The PDK used here is ASAP7 with modified .lib files: the timing, capacitance and power values were changed, while the .lef, .gds and wire RC files are unchanged. All results below are for the modified .lib, and differ from what the original PDK gives.

File: config.mk
export PLATFORM = asap7
export DESIGN_NAME = regfile_multiport_flat
export DESIGN_NICKNAME = d
export VERILOG_FILES = /design/src/rtl/regfile_multiport_if.sv /design/src/rtl/regfile_multiport.sv /design/src/flat_wrapper.sv
export SDC_FILE = /design/constraint.sdc
export NUM_CORES = 2
export LEC_CHECK = 0
export BUFFER_PORTS_ARGS = -buffer_cell BUFx2_ASAP7_75t_R
export CAP_MARGIN = 20
export CORE_ASPECT_RATIO = 0.6
export CORE_MARGIN = 1
export CORE_UTILIZATION = 60
export CORNER = WC
export DETAILED_ROUTE_END_ITERATION = 8
export HOLD_SLACK_MARGIN = 5.0
export PLACE_DENSITY = 0.86
export SLEW_MARGIN = 40
export SYNTH_ARGS = -nofsm -noshare
export SYNTH_HDL_FRONTEND = slang
export SYNTH_SLANG_ARGS = --single-unit
export TNS_END_PERCENT = 30
export WC_NLDM_LIB_FILES = /design/modified/asap7sc7p5t_AO_RVT_SS_nldm_211120.lib /design/modified/asap7sc7p5t_INVBUF_RVT_SS_nldm_220122.lib /design/modified/asap7sc7p5t_OA_RVT_SS_nldm_211120.lib /design/modified/asap7sc7p5t_SIMPLE_RVT_SS_nldm_211120.lib /design/modified/asap7sc7p5t_SEQ_RVT_SS_nldm_220123.lib
File: constraint.sdc
# times in ps, capacitances in fF
create_clock -name CLK -period 1020 [get_ports CLK]
set_clock_uncertainty 10 [all_clocks]
set_input_delay 102 -clock CLK [delete_from_list [all_inputs] [get_ports CLK]]
set_output_delay 102 -clock CLK [all_outputs]
set_load 0.5 [all_outputs]
File: src/rtl/regfile_multiport_if.sv
// Decode/writeback side bundle of the multi-ported register file.
// Field packing: port i of a flat vector sits at [i*W +: W].
interface regfile_multiport_if #(
   parameter int WIDTH     = 32,
   parameter int DEPTH     = 32,
   parameter int NUM_READ  = 2,
   parameter int NUM_WRITE = 2
);
   localparam int AW = $clog2(DEPTH);

   logic                       ClearReq;
   logic                       Ready;
   logic [NUM_READ*AW-1:0]     ReadNum;
   logic [NUM_READ*WIDTH-1:0]  ReadData;
   logic [NUM_READ-1:0]        ReadBusy;
   logic [NUM_WRITE-1:0]       WriteEn;
   logic [NUM_WRITE*AW-1:0]    WriteNum;
   logic [NUM_WRITE*WIDTH-1:0] WriteData;
   logic                       ReserveEn;
   logic [AW-1:0]              ReserveNum;

   modport master (
      output ClearReq, ReadNum, WriteEn, WriteNum, WriteData, ReserveEn, ReserveNum,
      input  Ready, ReadData, ReadBusy
   );

   modport slave (
      input  ClearReq, ReadNum, WriteEn, WriteNum, WriteData, ReserveEn, ReserveNum,
      output Ready, ReadData, ReadBusy
   );
endinterface

File: src/rtl/regfile_multiport.sv
// Multi-ported integer register file with busy scoreboard, write->read bypass
// and a sequential clear engine that zeroes the array after reset or on request.
module regfileReadPort #(
   parameter int WIDTH     = 32,
   parameter int AW        = 5,
   parameter int NUM_WRITE = 2,
   parameter int BYPASS    = 1,
   parameter int ZERO_REG  = 1
) (
   input  logic                                run,
   input  logic [AW-1:0]                       addr,
   input  logic [WIDTH-1:0]                    arrData,
   input  logic                                arrBusy,
   input  logic [NUM_WRITE-1:0]                wrEn,
   input  logic [NUM_WRITE-1:0][AW-1:0]        wrNum,
   input  logic [NUM_WRITE-1:0][WIDTH-1:0]     wrData,
   output logic [WIDTH-1:0]                    data,
   output logic                                busy
);
   always_comb begin
      data = arrData;
      busy = arrBusy;
      // Ascending scan so the highest matching write port wins the forward.
      if (BYPASS != 0)
         for (int j = 0; j < NUM_WRITE; j++)
            if (wrEn[j] && wrNum[j] == addr) begin
               data = wrData[j];
               busy = 1'b0;
            end
      if (!run || (ZERO_REG != 0 && addr == '0)) begin
         data = '0;
         busy = 1'b0;
      end
   end
endmodule

module regfile_multiport #(
   parameter int WIDTH     = 32,
   parameter int DEPTH     = 32,
   parameter int NUM_READ  = 2,
   parameter int NUM_WRITE = 2,
   parameter int BYPASS    = 1,
   parameter int ZERO_REG  = 1
) (
   input logic CLK,
   input logic RST,
   regfile_multiport_if.slave bus
);
   localparam int AW = $clog2(DEPTH);
   localparam logic [0:0] CLEAR = 1'b0;
   localparam logic [0:0] RUN   = 1'b1;

   logic [0:0]                          state;
   logic [AW-1:0]                       clrIdx;
   logic [DEPTH-1:0]                    busy, busyNext;
   logic [WIDTH-1:0]                    regs [DEPTH];
   logic [NUM_READ-1:0][AW-1:0]         rdNum;
   logic [NUM_READ-1:0][WIDTH-1:0]      rdData;
   logic [NUM_READ-1:0]                 rdBusy;
   logic [NUM_WRITE-1:0][AW-1:0]        wrNum;
   logic [NUM_WRITE-1:0][WIDTH-1:0]     wrData;
   logic [NUM_WRITE-1:0]                wrOk;

   assign rdNum  = bus.ReadNum;
   assign wrNum  = bus.WriteNum;
   assign wrData = bus.WriteData;
   assign bus.ReadData = rdData;
   assign bus.ReadBusy = rdBusy;
   assign bus.Ready    = (state == RUN);

   always_comb
      for (int j = 0; j < NUM_WRITE; j++)
         wrOk[j] = bus.WriteEn[j] && !(ZERO_REG != 0 && wrNum[j] == '0);

   // Writeback retires the old producer; a same-cycle reserve is the new one and wins.
   always_comb begin
      busyNext = busy;
      for (int j = 0; j < NUM_WRITE; j++)
         if (wrOk[j]) busyNext[wrNum[j]] = 1'b0;
      if (bus.ReserveEn && !(ZERO_REG != 0 && bus.ReserveNum == '0))
         busyNext[bus.ReserveNum] = 1'b1;
   end

   always_ff @(posedge CLK or posedge RST) begin
      if (RST) begin
         state  <= CLEAR;
         clrIdx <= '0;
         busy   <= '0;
      end else begin
         case (state)
            CLEAR: begin
               clrIdx <= clrIdx + 1'b1;
               if (clrIdx == AW'(DEPTH - 1)) state <= RUN;
            end
            default: begin
               if (bus.ClearReq) begin
                  state  <= CLEAR;
                  clrIdx <= '0;
                  busy   <= '0;
               end else begin
                  busy <= busyNext;
               end
            end
         endcase
      end
   end

   // Later ports are assigned last, so the highest index wins on address clashes.
   always_ff @(posedge CLK) begin
      if (state == CLEAR)
         regs[clrIdx] <= '0;
      else
         for (int j = 0; j < NUM_WRITE; j++)
            if (wrOk[j]) regs[wrNum[j]] <= wrData[j];
   end

   for (genvar i = 0; i < NUM_READ; i++) begin : gRd
      regfileReadPort #(
         .WIDTH(WIDTH), .AW(AW), .NUM_WRITE(NUM_WRITE), .BYPASS(BYPASS), .ZERO_REG(ZERO_REG)
      ) uRd (
         .run     (state == RUN),
         .addr    (rdNum[i]),
         .arrData (regs[rdNum[i]]),
         .arrBusy (busy[rdNum[i]]),
         .wrEn    (bus.WriteEn),
         .wrNum   (wrNum),
         .wrData  (wrData),
         .data    (rdData[i]),
         .busy    (rdBusy[i])
      );
   end
endmodule

File: src/flat_wrapper.sv
// flat-port wrapper written by rule: the top's interface ports become plain ports
module regfile_multiport_flat 
#(
   parameter int WIDTH     = 32,
   parameter int DEPTH     = 32,
   parameter int NUM_READ  = 2,
   parameter int NUM_WRITE = 2,
   parameter int BYPASS    = 1,
   parameter int ZERO_REG  = 1
)
  (CLK, RST, bus_ClearReq, bus_ReadNum, bus_WriteEn, bus_WriteNum, bus_WriteData, bus_ReserveEn, bus_ReserveNum, bus_Ready, bus_ReadData, bus_ReadBusy);
  regfile_multiport_if #(.WIDTH(WIDTH), .DEPTH(DEPTH), .NUM_READ(NUM_READ), .NUM_WRITE(NUM_WRITE)) bus_i ();
  input logic CLK;
  input logic RST;
  input wire logic [$bits(bus_i.ClearReq)-1:0] bus_ClearReq;
  input wire logic [$bits(bus_i.ReadNum)-1:0] bus_ReadNum;
  input wire logic [$bits(bus_i.WriteEn)-1:0] bus_WriteEn;
  input wire logic [$bits(bus_i.WriteNum)-1:0] bus_WriteNum;
  input wire logic [$bits(bus_i.WriteData)-1:0] bus_WriteData;
  input wire logic [$bits(bus_i.ReserveEn)-1:0] bus_ReserveEn;
  input wire logic [$bits(bus_i.ReserveNum)-1:0] bus_ReserveNum;
  output wire logic [$bits(bus_i.Ready)-1:0] bus_Ready;
  output wire logic [$bits(bus_i.ReadData)-1:0] bus_ReadData;
  output wire logic [$bits(bus_i.ReadBusy)-1:0] bus_ReadBusy;
  assign bus_i.ClearReq = bus_ClearReq;
  assign bus_i.ReadNum = bus_ReadNum;
  assign bus_i.WriteEn = bus_WriteEn;
  assign bus_i.WriteNum = bus_WriteNum;
  assign bus_i.WriteData = bus_WriteData;
  assign bus_i.ReserveEn = bus_ReserveEn;
  assign bus_i.ReserveNum = bus_ReserveNum;
  assign bus_Ready = bus_i.Ready;
  assign bus_ReadData = bus_i.ReadData;
  assign bus_ReadBusy = bus_i.ReadBusy;
  regfile_multiport #(.WIDTH(WIDTH), .DEPTH(DEPTH), .NUM_READ(NUM_READ), .NUM_WRITE(NUM_WRITE), .BYPASS(BYPASS), .ZERO_REG(ZERO_REG)) u_core (.CLK(CLK), .RST(RST), .bus(bus_i));
endmodule
File: asap7_excerpts/config.mk
# Excerpt of asap7/config.mk
# The design's config.mk overrides what is set with ?=.
export DONT_USE_CELLS          = *x1p*_ASAP7* *xp*_ASAP7*
export DONT_USE_CELLS          += SDF* ICG*
export PLACE_DENSITY ?= 0.60
export MIN_ROUTING_LAYER       ?= M2
export MIN_CLK_ROUTING_LAYER   ?= M4
export MAX_ROUTING_LAYER       ?= M7
File: asap7_excerpts/tech.lef
# Excerpt of asap7/lef/asap7_tech_1x_201209.lef
LAYER M1
  TYPE ROUTING ;
  DIRECTION VERTICAL ;
  PITCH 0.036 ;
  WIDTH 0.018 ;
END M1
LAYER M2
  TYPE ROUTING ;
  DIRECTION HORIZONTAL ;
  WIDTH 0.018 ;
  PITCH 0.045 0.036 ;
END M2
LAYER M3
  TYPE ROUTING ;
  DIRECTION VERTICAL ;
  PITCH 0.036 ;
  WIDTH 0.018 ;
END M3
LAYER M4
  TYPE ROUTING ;
  DIRECTION HORIZONTAL ;
  PITCH 0.048 ;
  WIDTH 0.024 ;
END M4
LAYER M5
  TYPE ROUTING ;
  DIRECTION VERTICAL ;
  PITCH 0.048 ;
  WIDTH 0.024 ;
END M5
LAYER M6
  TYPE ROUTING ;
  DIRECTION HORIZONTAL ;
  PITCH 0.064 ;
  WIDTH 0.032 ;
END M6
LAYER M7
  TYPE ROUTING ;
  DIRECTION VERTICAL ;
  PITCH 0.064 ;
  WIDTH 0.032 ;
  TYPE ROUTING ;
  DIRECTION VERTICAL ;
END M7
# Excerpt of asap7/lef/asap7sc7p5t_28_R_1x_220121a.lef
SITE asap7sc7p5t
  CLASS CORE ;
  SIZE 0.054 BY 0.270 ;
END asap7sc7p5t
File: asap7_excerpts/setRC.tcl
# Excerpt of asap7/setRC.tcl
# kohm/um and fF/um, for estimates until the routed wires are extracted.
set_layer_rc -layer M2 -resistance 4.62311E-02 -capacitance 1.84542E-01
set_layer_rc -layer M3 -resistance 3.63251E-02 -capacitance 1.53955E-01
set_layer_rc -layer M4 -resistance 2.03083E-02 -capacitance 1.89434E-01
set_layer_rc -layer M5 -resistance 1.93005E-02 -capacitance 1.71593E-01
set_layer_rc -layer M6 -resistance 1.18619E-02 -capacitance 1.76146E-01
set_layer_rc -layer M7 -resistance 1.25311E-02 -capacitance 1.47030E-01
set_wire_rc -signal -resistance 3.23151E-02 -capacitance 1.73323E-01
set_wire_rc -clock -resistance 5.13971E-02 -capacitance 1.44549E-01
File: asap7_excerpts/modified/cells.lib
/* modified .lib: these are not the original PDK's values */
/* Excerpt of the modified library that the flow read. Cells: for some kinds of gate, the type with
   the most total area after synthesis. It also covers part of the worst setup path after synthesis.
   Some of that path's arcs have their delay table, with only the index points near the path's slews
   and loads. Of an arc's conditions, only those that set its delay on the path are kept. Further
   tables are examples, with their first few index points only. Units and nominal conditions, the
   same in each file, are given once. Other cells, attributes and tables are omitted. */
/* /design/modified/asap7sc7p5t_AO_RVT_SS_nldm_211120.lib (modified) */
library (asap7sc7p5t_AO_RVT_SS_nldm_211120) {
  delay_model : table_lookup;
  capacitive_load_unit (1,ff);
  leakage_power_unit : "1pW";
  time_unit : "1ps";
  voltage_unit : "1V";
  nom_voltage : 0.63;
  lu_table_template (delay_template_7x7_x1) {
    variable_1 : input_net_transition;
    variable_2 : total_output_net_capacitance;
  }
  power_lut_template (power_template_7x7_x1) {
    variable_1 : input_transition_time;
    variable_2 : total_output_net_capacitance;
  }
  cell (AO21x1_ASAP7_75t_R) {
    area : 0.08748;
    leakage_power () {
      value : 3127.32;
    }
    pin (Y) {
      direction : output;
      function : "(A1 * A2) + (B)";
      timing () {
        related_pin : "A1";
        timing_sense : positive_unate;
        timing_type : combinational;
        cell_rise (delay_template_7x7_x1) {
          index_1 ("5, 10, 20");
          index_2 ("0.72, 1.44");
          values ( \
            "31.3989, 38.0804", \
            "33.0057, 39.6911", \
            "36.1134, 42.7552" \
          );
        }
      }
      internal_power () {
        related_pin : "B";
        when : "(!A1 * !A2)";
        rise_power (power_template_7x7_x1) {
          index_1 ("5, 10");
          index_2 ("0.72, 1.44, 2.88");
          values ( \
            "0.0569715, 0.0588404, 0.0602687", \
            "0.0553212, 0.0572625, 0.0588257" \
          );
        }
      }
    }
    pin (A1) {
      direction : input;
      capacitance : 0.684293;
      rise_capacitance : 0.684293;
      fall_capacitance : 0.67439;
    }
    pin (A2) {
      direction : input;
      capacitance : 0.702575;
      rise_capacitance : 0.702259;
      fall_capacitance : 0.702575;
    }
    pin (B) {
      direction : input;
      capacitance : 0.703758;
      rise_capacitance : 0.698704;
      fall_capacitance : 0.703758;
    }
  }
}
/* /design/modified/asap7sc7p5t_INVBUF_RVT_SS_nldm_220122.lib (modified) */
library (asap7sc7p5t_INVBUF_RVT_SS_nldm_211120) {
  lu_table_template (delay_template_7x7_x1) {
    variable_1 : input_net_transition;
    variable_2 : total_output_net_capacitance;
  }
  cell (BUFx2_ASAP7_75t_R) {
    area : 0.0729;
    leakage_power () {
      value : 4224.42;
    }
    pin (Y) {
      direction : output;
      function : "A";
    }
    pin (A) {
      direction : input;
      capacitance : 0.52676;
      rise_capacitance : 0.52676;
      fall_capacitance : 0.52663;
    }
  }
  cell (BUFx3_ASAP7_75t_R) {
    area : 0.08748;
    pin (Y) {
      direction : output;
      function : "A";
      timing () {
        related_pin : "A";
        timing_sense : positive_unate;
        timing_type : combinational;
        cell_fall (delay_template_7x7_x1) {
          index_1 ("10, 20, 40, 80");
          index_2 ("1.44, 2.88, 5.76, 11.52, 23.04");
          values ( \
            "45.7274, 51.586, 61.3437, 78.6306, 111.397", \
            "52.0495, 57.914, 67.6956, 84.9968, 117.789", \
            "64.0778, 69.8977, 79.7162, 97.0103, 129.569", \
            "82.4066, 88.7846, 99.033, 116.713, 149.462" \
          );
        }
      }
    }
    pin (A) {
      direction : input;
      capacitance : 0.611215;
      rise_capacitance : 0.611162;
      fall_capacitance : 0.611215;
    }
  }
  cell (INVx1_ASAP7_75t_R) {
    area : 0.04374;
    leakage_power () {
      value : 1633.53;
    }
    pin (Y) {
      direction : output;
      function : "!A";
      timing () {
        related_pin : "A";
        timing_sense : negative_unate;
        timing_type : combinational;
        cell_rise (delay_template_7x7_x1) {
          index_1 ("5, 10, 20");
          index_2 ("0.72, 1.44, 2.88");
          values ( \
            "15.4008, 22.6661, 37.012", \
            "18.1435, 25.4589, 39.8212", \
            "23.5755, 31.0446, 45.4392" \
          );
        }
      }
    }
    pin (A) {
      direction : input;
      capacitance : 0.735033;
      rise_capacitance : 0.735033;
      fall_capacitance : 0.734202;
    }
  }
}
/* /design/modified/asap7sc7p5t_OA_RVT_SS_nldm_211120.lib (modified) */
library (asap7sc7p5t_OA_RVT_SS_nldm_211120) {
  lu_table_template (delay_template_7x7_x1) {
    variable_1 : input_net_transition;
    variable_2 : total_output_net_capacitance;
  }
  cell (OA211x2_ASAP7_75t_R) {
    area : 0.11664;
    leakage_power () {
      value : 3591.55;
    }
    pin (Y) {
      direction : output;
      function : "(A1 * B * C) + (A2 * B * C)";
      timing () {
        related_pin : "C";
        timing_sense : positive_unate;
        timing_type : combinational;
        when : "(A1 * A2 * B)";
        cell_fall (delay_template_7x7_x1) {
          index_1 ("40, 80");
          index_2 ("1.44, 2.88");
          values ( \
            "103.548, 113.121", \
            "126.586, 136.038" \
          );
        }
      }
    }
    pin (A1) {
      direction : input;
      capacitance : 0.565647;
      rise_capacitance : 0.562567;
      fall_capacitance : 0.565647;
    }
    pin (A2) {
      direction : input;
      capacitance : 0.601754;
      rise_capacitance : 0.601754;
      fall_capacitance : 0.601191;
    }
    pin (B) {
      direction : input;
      capacitance : 0.456178;
      rise_capacitance : 0.456178;
      fall_capacitance : 0.449919;
    }
    pin (C) {
      direction : input;
      capacitance : 0.468945;
      rise_capacitance : 0.468945;
      fall_capacitance : 0.460336;
    }
  }
}
/* /design/modified/asap7sc7p5t_SIMPLE_RVT_SS_nldm_211120.lib (modified) */
library (asap7sc7p5t_SIMPLE_RVT_SS_nldm_211120) {
  lu_table_template (delay_template_7x7_x1) {
    variable_1 : input_net_transition;
    variable_2 : total_output_net_capacitance;
  }
  power_lut_template (power_template_7x7_x1) {
    variable_1 : input_transition_time;
    variable_2 : total_output_net_capacitance;
  }
  cell (AND2x2_ASAP7_75t_R) {
    area : 0.08748;
    leakage_power () {
      value : 4426.58;
    }
    pin (Y) {
      direction : output;
      function : "(A * B)";
    }
    pin (A) {
      direction : input;
      capacitance : 0.447496;
      rise_capacitance : 0.447496;
      fall_capacitance : 0.437154;
    }
    pin (B) {
      direction : input;
      capacitance : 0.490388;
      rise_capacitance : 0.489888;
      fall_capacitance : 0.490388;
    }
  }
  cell (AND3x1_ASAP7_75t_R) {
    area : 0.08748;
    pin (Y) {
      direction : output;
      function : "(A * B * C)";
      timing () {
        related_pin : "B";
        timing_sense : positive_unate;
        timing_type : combinational;
        cell_fall (delay_template_7x7_x1) {
          index_1 ("20, 40");
          index_2 ("0.72, 1.44");
          values ( \
            "41.9096, 48.2178", \
            "51.6857, 58.165" \
          );
        }
      }
    }
    pin (A) {
      direction : input;
      capacitance : 0.548668;
      rise_capacitance : 0.547046;
      fall_capacitance : 0.548668;
    }
    pin (B) {
      direction : input;
      capacitance : 0.511133;
      rise_capacitance : 0.511133;
      fall_capacitance : 0.501984;
    }
    pin (C) {
      direction : input;
      capacitance : 0.510343;
      rise_capacitance : 0.510343;
      fall_capacitance : 0.499426;
    }
  }
  cell (NAND2x1_ASAP7_75t_R) {
    area : 0.08748;
    leakage_power () {
      value : 1427.86;
    }
    pin (Y) {
      direction : output;
      function : "(!A) + (!B)";
      timing () {
        related_pin : "A";
        timing_sense : negative_unate;
        timing_type : combinational;
        cell_rise (delay_template_7x7_x1) {
          index_1 ("5, 10");
          index_2 ("0.72, 1.44");
          values ( \
            "15.0962, 19.883", \
            "16.7544, 21.5823" \
          );
        }
      }
      internal_power () {
        related_pin : "B";
        rise_power (power_template_7x7_x1) {
          index_1 ("5, 10, 20");
          index_2 ("0.72, 1.44, 2.88");
          values ( \
            "0.0758687, 0.0782417, 0.079968", \
            "0.0727527, 0.0757241, 0.0777821", \
            "0.0703331, 0.0719359, 0.0749362" \
          );
        }
      }
    }
    pin (A) {
      direction : input;
      capacitance : 0.832409;
      rise_capacitance : 0.832409;
      fall_capacitance : 0.803178;
    }
    pin (B) {
      direction : input;
      capacitance : 0.832;
      rise_capacitance : 0.831917;
      fall_capacitance : 0.832;
    }
  }
  cell (NOR2x1_ASAP7_75t_R) {
    area : 0.08748;
    leakage_power () {
      value : 1717.71;
    }
    pin (Y) {
      direction : output;
      function : "(!A * !B)";
      timing () {
        related_pin : "A";
        timing_sense : negative_unate;
        timing_type : combinational;
        cell_rise (delay_template_7x7_x1) {
          index_1 ("5, 10");
          index_2 ("0.72, 1.44, 2.88");
          values ( \
            "18.8253, 25.103, 37.5212", \
            "21.0287, 27.3529, 39.8222" \
          );
        }
      }
    }
    pin (A) {
      direction : input;
      capacitance : 1.19406;
      rise_capacitance : 1.15963;
      fall_capacitance : 1.19406;
    }
    pin (B) {
      direction : input;
      capacitance : 1.21368;
      rise_capacitance : 1.21368;
      fall_capacitance : 1.21149;
    }
  }
  cell (OR3x1_ASAP7_75t_R) {
    area : 0.08748;
    pin (Y) {
      direction : output;
      function : "(A) + (B) + (C)";
      timing () {
        related_pin : "B";
        timing_sense : positive_unate;
        timing_type : combinational;
        cell_fall (delay_template_7x7_x1) {
          index_1 ("20, 40");
          index_2 ("0.72, 1.44, 2.88");
          values ( \
            "50.6375, 56.7647, 66.7863", \
            "55.4687, 61.6121, 71.591" \
          );
        }
      }
    }
    pin (A) {
      direction : input;
      capacitance : 0.752375;
      rise_capacitance : 0.752375;
      fall_capacitance : 0.751361;
    }
    pin (B) {
      direction : input;
      capacitance : 0.699937;
      rise_capacitance : 0.690903;
      fall_capacitance : 0.699937;
    }
    pin (C) {
      direction : input;
      capacitance : 0.700651;
      rise_capacitance : 0.688411;
      fall_capacitance : 0.700651;
    }
  }
  cell (OR4x1_ASAP7_75t_R) {
    area : 0.10206;
    leakage_power () {
      value : 2251.83;
    }
    pin (Y) {
      direction : output;
      function : "(A) + (B) + (C) + (D)";
    }
    pin (A) {
      direction : input;
      capacitance : 0.758964;
      rise_capacitance : 0.758964;
      fall_capacitance : 0.755103;
    }
    pin (B) {
      direction : input;
      capacitance : 0.698536;
      rise_capacitance : 0.689769;
      fall_capacitance : 0.698536;
    }
    pin (C) {
      direction : input;
      capacitance : 0.693019;
      rise_capacitance : 0.682187;
      fall_capacitance : 0.693019;
    }
    pin (D) {
      direction : input;
      capacitance : 0.719176;
      rise_capacitance : 0.705949;
      fall_capacitance : 0.719176;
    }
  }
  cell (TIEHIx1_ASAP7_75t_R) {
    area : 0.04374;
    leakage_power () {
      value : 1.55736;
    }
    pin (H) {
      direction : output;
      function : "1";
    }
  }
  cell (XOR2x2_ASAP7_75t_R) {
    area : 0.16038;
    leakage_power () {
      value : 6319.74;
    }
    pin (Y) {
      direction : output;
      function : "(A * !B) + (!A * B)";
      timing () {
        related_pin : "A";
        timing_sense : positive_unate;
        timing_type : combinational;
        when : "!B";
        cell_rise (delay_template_7x7_x1) {
          index_1 ("5, 10, 20");
          index_2 ("1.44, 2.88");
          values ( \
            "29.8049, 35.3138", \
            "31.1191, 36.6163", \
            "33.383, 38.88" \
          );
        }
      }
    }
    pin (A) {
      direction : input;
      capacitance : 0.813365;
      rise_capacitance : 0.752167;
      fall_capacitance : 0.813365;
    }
    pin (B) {
      direction : input;
      capacitance : 0.86511;
      rise_capacitance : 0.86511;
      fall_capacitance : 0.857426;
    }
  }
}
/* /design/modified/asap7sc7p5t_SEQ_RVT_SS_nldm_220123.lib (modified) */
library (asap7sc7p5t_SEQ_RVT_SS_nldm_220123) {
  lu_table_template (delay_template_7x7) {
    variable_1 : input_net_transition;
    variable_2 : total_output_net_capacitance;
  }
  power_lut_template (passive_power_template_7x1) {
    variable_1 : input_transition_time;
  }
  cell (DFFHQNx1_ASAP7_75t_R) {
    area : 0.2916;
    leakage_power () {
      value : 6359.44;
    }
    pin (QN) {
      direction : output;
      function : "IQN";
      timing () {
        related_pin : "CLK";
        timing_sense : non_unate;
        timing_type : rising_edge;
        cell_rise (delay_template_7x7) {
          index_1 ("5, 10");
          index_2 ("0.72, 1.44, 2.88");
          values ( \
            "86.8058, 96.4337, 112.199", \
            "89.0826, 98.704, 114.477" \
          );
        }
      }
    }
    pin (CLK) {
      direction : input;
      capacitance : 0.460037;
      rise_capacitance : 0.459964;
      fall_capacitance : 0.460037;
      internal_power () {
        when : "(!D * !QN)";
        fall_power (passive_power_template_7x1) {
          index_1 ("5, 10, 20");
          values ( \
            "0.275294, 0.274011, 0.271512" \
          );
        }
      }
    }
    pin (D) {
      direction : input;
      capacitance : 0.540468;
      rise_capacitance : 0.540468;
      fall_capacitance : 0.534217;
    }
    ff (IQN,IQNN) {
      clocked_on : "CLK";
      next_state : "!D";
    }
  }
}
The following results are with the modified .lib, not the original.
**Use of the excerpt's cells after synthesis**

Instances and area:

| cell | count | area of all instances (µm²) |
|---|---|---|
| DFFHQNx1 | 1024 | 298.598 |
| NAND2x1 | 1066 | 93.254 |
| AO21x1 | 1008 | 88.180 |
| OA211x2 | 728 | 84.914 |
| BUFx2 | 780 | 56.862 |
| INVx1 | 844 | 36.917 |
| NOR2x1 | 406 | 35.517 |
| AND2x2 | 311 | 27.206 |
| AND3x1 | 181 | 15.834 |
| BUFx3 | 170 | 14.872 |
| OR4x1 | 102 | 10.410 |
| OR3x1 | 66 | 5.774 |
| XOR2x2 | 10 | 1.604 |
| TIEHIx1 | 1 | 0.044 |
| types not in the excerpt (40) | 1945 | 259.174 |
| all cells | 8642 | 1029.158 |

**Slew, load and delay along the worst setup path after synthesis**

Ideal clock, no wire load.

- Path type: input -> output
- Arrival at the input port: 102.0 ps

Arcs:

| cell | pins | edges | input slew (ps) | output load (fF) | arc delay (ps) |
|---|---|---|---|---|---|
| BUFx6f | A -> Y | fall -> fall | 0.0 | 6.77 | 45.0 |
| BUFx3 | A -> Y | fall -> fall | 32.3 | 5.60 | 74.6 |
| BUFx3 | A -> Y | fall -> fall | 45.3 | 7.40 | 87.2 |
| BUFx2 | A -> Y | fall -> fall | 55.7 | 7.56 | 106.6 |
| OA211x2 | C -> Y | fall -> fall | 77.7 | 0.70 | 120.4 |
| OR3x1 | C -> Y | fall -> fall | 32.2 | 0.50 | 52.0 |
| AND3x1 | B -> Y | fall -> fall | 20.1 | 0.70 | 41.8 |
| OR3x1 | B -> Y | fall -> fall | 24.3 | 0.50 | 49.8 |
| AND3x1 | C -> Y | fall -> fall | 20.7 | 0.53 | 41.9 |
| BUFx2 | A -> Y | fall -> fall | 20.5 | 0.50 | 52.1 |

- Data arrival time: 773.3 ps
- Required time: 908.0 ps
- Slack: 134.7 ps

The following results are with the modified .lib, not the original.
==> flow_summary.html <==
<table>
<tr><th>Metric</th><th>Value</th></tr>
<tr><th colspan="2">Outcome</th></tr>
<tr><td>Status</td><td>finished, violations left</td></tr>
<tr><td>Failing checks</td><td>negative setup slack</td></tr>
<tr><th colspan="2">Clock tree</th></tr>
<tr><td>Clock-pin slew of the registers on the worst-case setup and hold paths</td><td>49 ps</td></tr>
<tr><td>Clock latency on the worst-skew pair</td><td>265 ps</td></tr>
<tr><td>Cell chosen for the clock root</td><td>BUFx16f</td></tr>
<tr><td>TritonCTS clock tree</td><td>built</td></tr>
<tr><td>Clock tree sinks</td><td>1,062</td></tr>
<tr><td>Number of buffers between clock root and the deepest sink</td><td>3</td></tr>
<tr><td>TritonCTS Buffers</td><td>52</td></tr>
<tr><td>Level count of the clock H-tree</td><td>2</td></tr>
<tr><th colspan="2">Logic synthesis</th></tr>
<tr><td>Yosys warnings</td><td>1</td></tr>
<tr><td>Mean cell area of the mapped netlist</td><td>0.119 um^2</td></tr>
<tr><td>Fraction of registers with async set/reset</td><td>0.0358</td></tr>
<tr><td>Area fraction in and, or, nand and nor cells after synthesis</td><td>0.197</td></tr>
<tr><td>Compound-gate portion of the synthesized area</td><td>0.380</td></tr>
<tr><td>Largest family of logic cells by synthesized area</td><td>compound AO/OA/AOI/OAI gates</td></tr>
<tr><td>Cell type contributing the most total cell area after synthesis</td><td>DFFHQNx1</td></tr>
<tr><td>Post-synthesis adder-cell area fraction</td><td>0</td></tr>
<tr><td>Number of instances in the synthesized netlist</td><td>8,642</td></tr>
<tr><td>Number of distinct library cells after synthesis</td><td>54</td></tr>
<tr><td>Most common flop cell mapped by yosys</td><td>DFFHQNx1</td></tr>
<tr><td>Top area cells in the synthesized netlist</td><td>DFFHQNx1 (29%), NAND2x1 (9.1%), AO21x1 (8.6%)</td></tr>
<tr><td>Synth top area share</td><td>0.290</td></tr>
<tr><td>Post-synthesis sequential element count</td><td>1,062</td></tr>
<tr><td>Synthesized area</td><td>1030 um^2</td></tr>
<tr><td>Area share of xor/xnor cells in the synthesized design</td><td>0.00265</td></tr>
<tr><td>Sequential share of the synthesized area</td><td>0.304</td></tr>
<tr><th colspan="2">Setup path</th></tr>
<tr><td>Dominant cell type by count on the critical path</td><td>BUFx3</td></tr>
<tr><td>Kind of cell adding the most delay to the critical path</td><td>buffers and inverters</td></tr>
<tr><td>Required time of the critical path</td><td>908 ps</td></tr>
<tr><td>Type of element launching the critical path</td><td>flop</td></tr>
<tr><td>Cells along the critical path</td><td>BUFx6f -&gt; BUFx16f -&gt; BUFx12f -&gt; AOI211x1 -&gt; BUFx3 -&gt; OA21x2 -&gt; AO32x1 -&gt; BUFx3</td></tr>
<tr><td>Combined buffer and inverter count along the critical path</td><td>5</td></tr>
<tr><td>Capturing element type of the critical path</td><td>output pin</td></tr>
<tr><td>Biggest cell delay along the critical path</td><td>126 ps</td></tr>
<tr><td>Slowest stage cell, crit path</td><td>DFFASRHQNx1</td></tr>
<tr><td>Classification of the worst setup path</td><td>flop to output pin</td></tr>
<tr><td>Crit path max fanout</td><td>4</td></tr>
<tr><td>Data arrival, critical path</td><td>1022 ps</td></tr>
<tr><th colspan="2">Cells and area</th></tr>
<tr><td>Relative area change from synthesis to final layout</td><td>11.2%</td></tr>
<tr><td>Footprint of the flip-flops and latches</td><td>313 um^2</td></tr>
<tr><td>Antenna cells</td><td>0</td></tr>
<tr><td>Leading cell types in the layout, fill and taps excluded</td><td>NAND2x1 (1,066), DFFHQNx1 (1,024), AO21x1 (1,004)</td></tr>
<tr><td>Area of combinational cells with multiple inputs</td><td>599 um^2</td></tr>
<tr><td>Final layout net count</td><td>9,129</td></tr>
<tr><td>Number of filler instances in the final layout</td><td>7,124</td></tr>
<tr><td>Final standard cell utilization of the core</td><td>0.673</td></tr>
<tr><td>Most frequent standard cell in the layout excluding fill and tap cells</td><td>NAND2x1</td></tr>
<tr><td>Share of final-layout standard cells stronger than drive strength 1</td><td>0.396</td></tr>
<tr><td>Number of non-filler instances in the completed layout</td><td>9,430</td></tr>
<tr><th colspan="2">Detailed routing</th></tr>
<tr><td>Routed via count divided by cell count</td><td>11.1</td></tr>
<tr><td>Post-route antenna net violation count</td><td>0</td></tr>
<tr><td>Starting DRT DRC Count</td><td>5,419</td></tr>
<tr><td>Router iterations before antenna repair</td><td>8</td></tr>
<tr><td>Via count of the routed design</td><td>104,208</td></tr>
<tr><td>Final routed DRC violation total</td><td>0</td></tr>
<tr><td>WL final</td><td>44.3 mm</td></tr>
<tr><td>Wire per inst</td><td>4.70 um</td></tr>
<tr><th colspan="2">Pwr</th></tr>
<tr><td>Clock network fraction of total power</td><td>0.190</td></tr>
<tr><td>Internal power component</td><td>1.95 mW</td></tr>
<tr><td>Switching share of total power</td><td>0.470</td></tr>
<tr><td>Total net switching power</td><td>1.76 mW</td></tr>
<tr><td>Reg power frac</td><td>0.352</td></tr>
<tr><td>Worst vdd ir</td><td>2.46 mV</td></tr>
<tr><td>Pwr Density</td><td>3260 nW/um^2</td></tr>
<tr><td>Combinational share of power</td><td>0.458</td></tr>
<tr><td>Leakage power</td><td>32,400 nW</td></tr>
<tr><th colspan="2">Timing</th></tr>
<tr><td>RSZ-0062 raised after global routing</td><td>true</td></tr>
<tr><td>Final worst slack</td><td>-114 ps</td></tr>
<tr><td>Worst hold slack</td><td>19.8 ps</td></tr>
<tr><td>Final count of pins violating max slew</td><td>0</td></tr>
<tr><td>Highest Clock Rate</td><td>0.882 GHz</td></tr>
<tr><td>Final number of hold-violating endpoints</td><td>0</td></tr>
<tr><td>Worst Max-Slew Pin Slew</td><td>263 ps</td></tr>
<tr><td>Relative slew slack</td><td>0.178</td></tr>
<tr><td>Number of failing setup endpoints in the final timing report</td><td>176</td></tr>
<tr><td>Total negative slack</td><td>-4536 ps</td></tr>
<tr><td>Crit share post-route</td><td>1.11</td></tr>
<tr><td>Clock period minus final worst setup slack</td><td>1134 ps</td></tr>
<tr><th colspan="2">Die</th></tr>
<tr><td>Horiz. Die Dim</td><td>55.5 um</td></tr>
<tr><td>Row cnt</td><td>118</td></tr>
<tr><td>Effective utilization at floorplan</td><td>0.605</td></tr>
<tr><td>Die Area</td><td>1890 um^2</td></tr>
<tr><td>Number of ports placed on the die boundary</td><td>162</td></tr>
<tr><td>Height of the die</td><td>34.1 um</td></tr>
<tr><td>Core Box Area</td><td>1700 um^2</td></tr>
<tr><th colspan="2">Flow run</th></tr>
<tr><td>Max-capacitance violation count</td><td>0</td></tr>
<tr><th colspan="2">Place</th></tr>
<tr><td>Post-Place Cells</td><td>8,974</td></tr>
<tr><td>Post-Place Setup Slack</td><td>-84.4 ps</td></tr>
<tr><td>GPL Wtd Cong</td><td>0.764</td></tr>
<tr><td>HPWL after detailed placement</td><td>30.3 mm</td></tr>
<tr><td>Number of port buffers</td><td>161</td></tr>
<tr><th colspan="2">Global route</th></tr>
<tr><td>Global-route usage over all layers</td><td>0.255</td></tr>
<tr><td>First-pass GRT wire length</td><td>56.9 mm</td></tr>
<tr><td>Total grt overflow</td><td>0</td></tr>
<tr><td>Largest net degree at the start of global routing</td><td>116</td></tr>
<tr><td>Vias in the first global route</td><td>81,980</td></tr>
<tr><th colspan="2">Min path</th></tr>
<tr><td>Path category of the worst min-delay check</td><td>input pin to flop</td></tr>
</table>
## power by group through the flow
| stage | combinational (mW) | clock [mW] | sequential (mW) |
|---|---|---|---|
| after floorplan | 1.23 | 0 | 1.28 |
| after global placement | 1.47 | 0 | 1.32 |
| after detailed placement | 1.53 | 0 | 1.33 |
| after CTS | 1.56 | 0.684 | 1.31 |
| after global routing | 1.72 | 0.712 | 1.33 |
| final | 1.71 | 0.708 | 1.32 |
## what timing repair did
action,in CTS,in global routing
resized for setup,95,236
gates cloned,5,45
setup buffers,8,102
hold endpoints to repair,435,2
pin swaps,22,60
setup endpoints to repair,100,282
hold buffers,123,2
## Yosys cell counts, drive strengths merged, types with 3 or more instances
cell and count:
OR4 102, OAI21 7, OA222 4, AO221 225, OA33 57, AO22 10, XOR2 10, BUF 1024
OR3 66, DFFASRHQN 38, INV 851, NAND3 3, AO222 259, AND4 41, OA221 6, OR5 7
XNOR2 7, AO31 8, OA21 563, AO21 1010, NOR2 409, OR2 63, AND5 3, AND2 320
DFFHQN 1024, AND3 185, NAND2 1066, OAI22 25, OA22 34, AOI21 29, AO33 11, OA211 728
AO32 411, AOI211 31
## logic make-up (layout without fill, tap and decap cells)
logic type	after synthesis	after routing
compound gates	3420	3421
simple gates	2267	2270
buf+inv	1875	2266
flops	1062	1062
xor+xnor	17	17
other cells	1	38
## final timing paths
check	start	endpoint	slack [ps]	cells past startpoint
worst max-delay path	u_core.bus.Ready	bus_ReadData[0]	-114	8
worst min-delay path	bus_WriteData[42]	u_core.regs[18][10]	20	4
worst max register to register	u_core.bus.Ready	u_core.regs[9][26]	-41	12
worst min register to register	u_core.regs[6][18]	u_core.regs[6][18]	99	1
max in group asynchronous	RST	u_core.busy[18]	875	5
min in group asynchronous	RST	u_core.busy[19]	38	5
## registers in the layout, indices dropped and copies added, names as in the netlist
signal	flops
u_core.regs	1024
u_core.busy	32
u_core.clrIdx	5
u_core.bus.Ready	1
## per-layer routing
metal | global-route usage | vias to the layer above | wire length (um)
M1 | - | 31945 | -
M2 | 0.487 | 50137 | 9280
M3 | 0.408 | 16800 | 16500
M4 | 0.270 | 4017 | 13500
M5 | 0.0773 | 1253 | 2770
M6 | 0.0624 | 56 | 2200
M7 | 0.00368 | - | 71
## tightest hold or removal path, stage by stage
cell    delay [ps]
BUFx2           40
BUFx3           78
AO32x1          68
AO21x1          36
## layout make-up
cell class,instances,area share
clock buffer,71,0.0209
clock inverter,23,0.00189
inverter,851,0.0334
multi-input combinational,5708,0.523
sequential,1062,0.273
tap,356,0.00907
tie,38,0.00145
timing repair buffer,1321,0.137
## stage by stage
stage	total power [mW]	area, um^2
5_1_grt	3.76	1140
2_1_floorplan	2.51	1030
4_1_cts	3.55	1100
3_5_place_dp	2.85	1070
6_report	3.73	1140
3_3_place_gp	2.79	1050
Power figures use the tool's default switching activity.
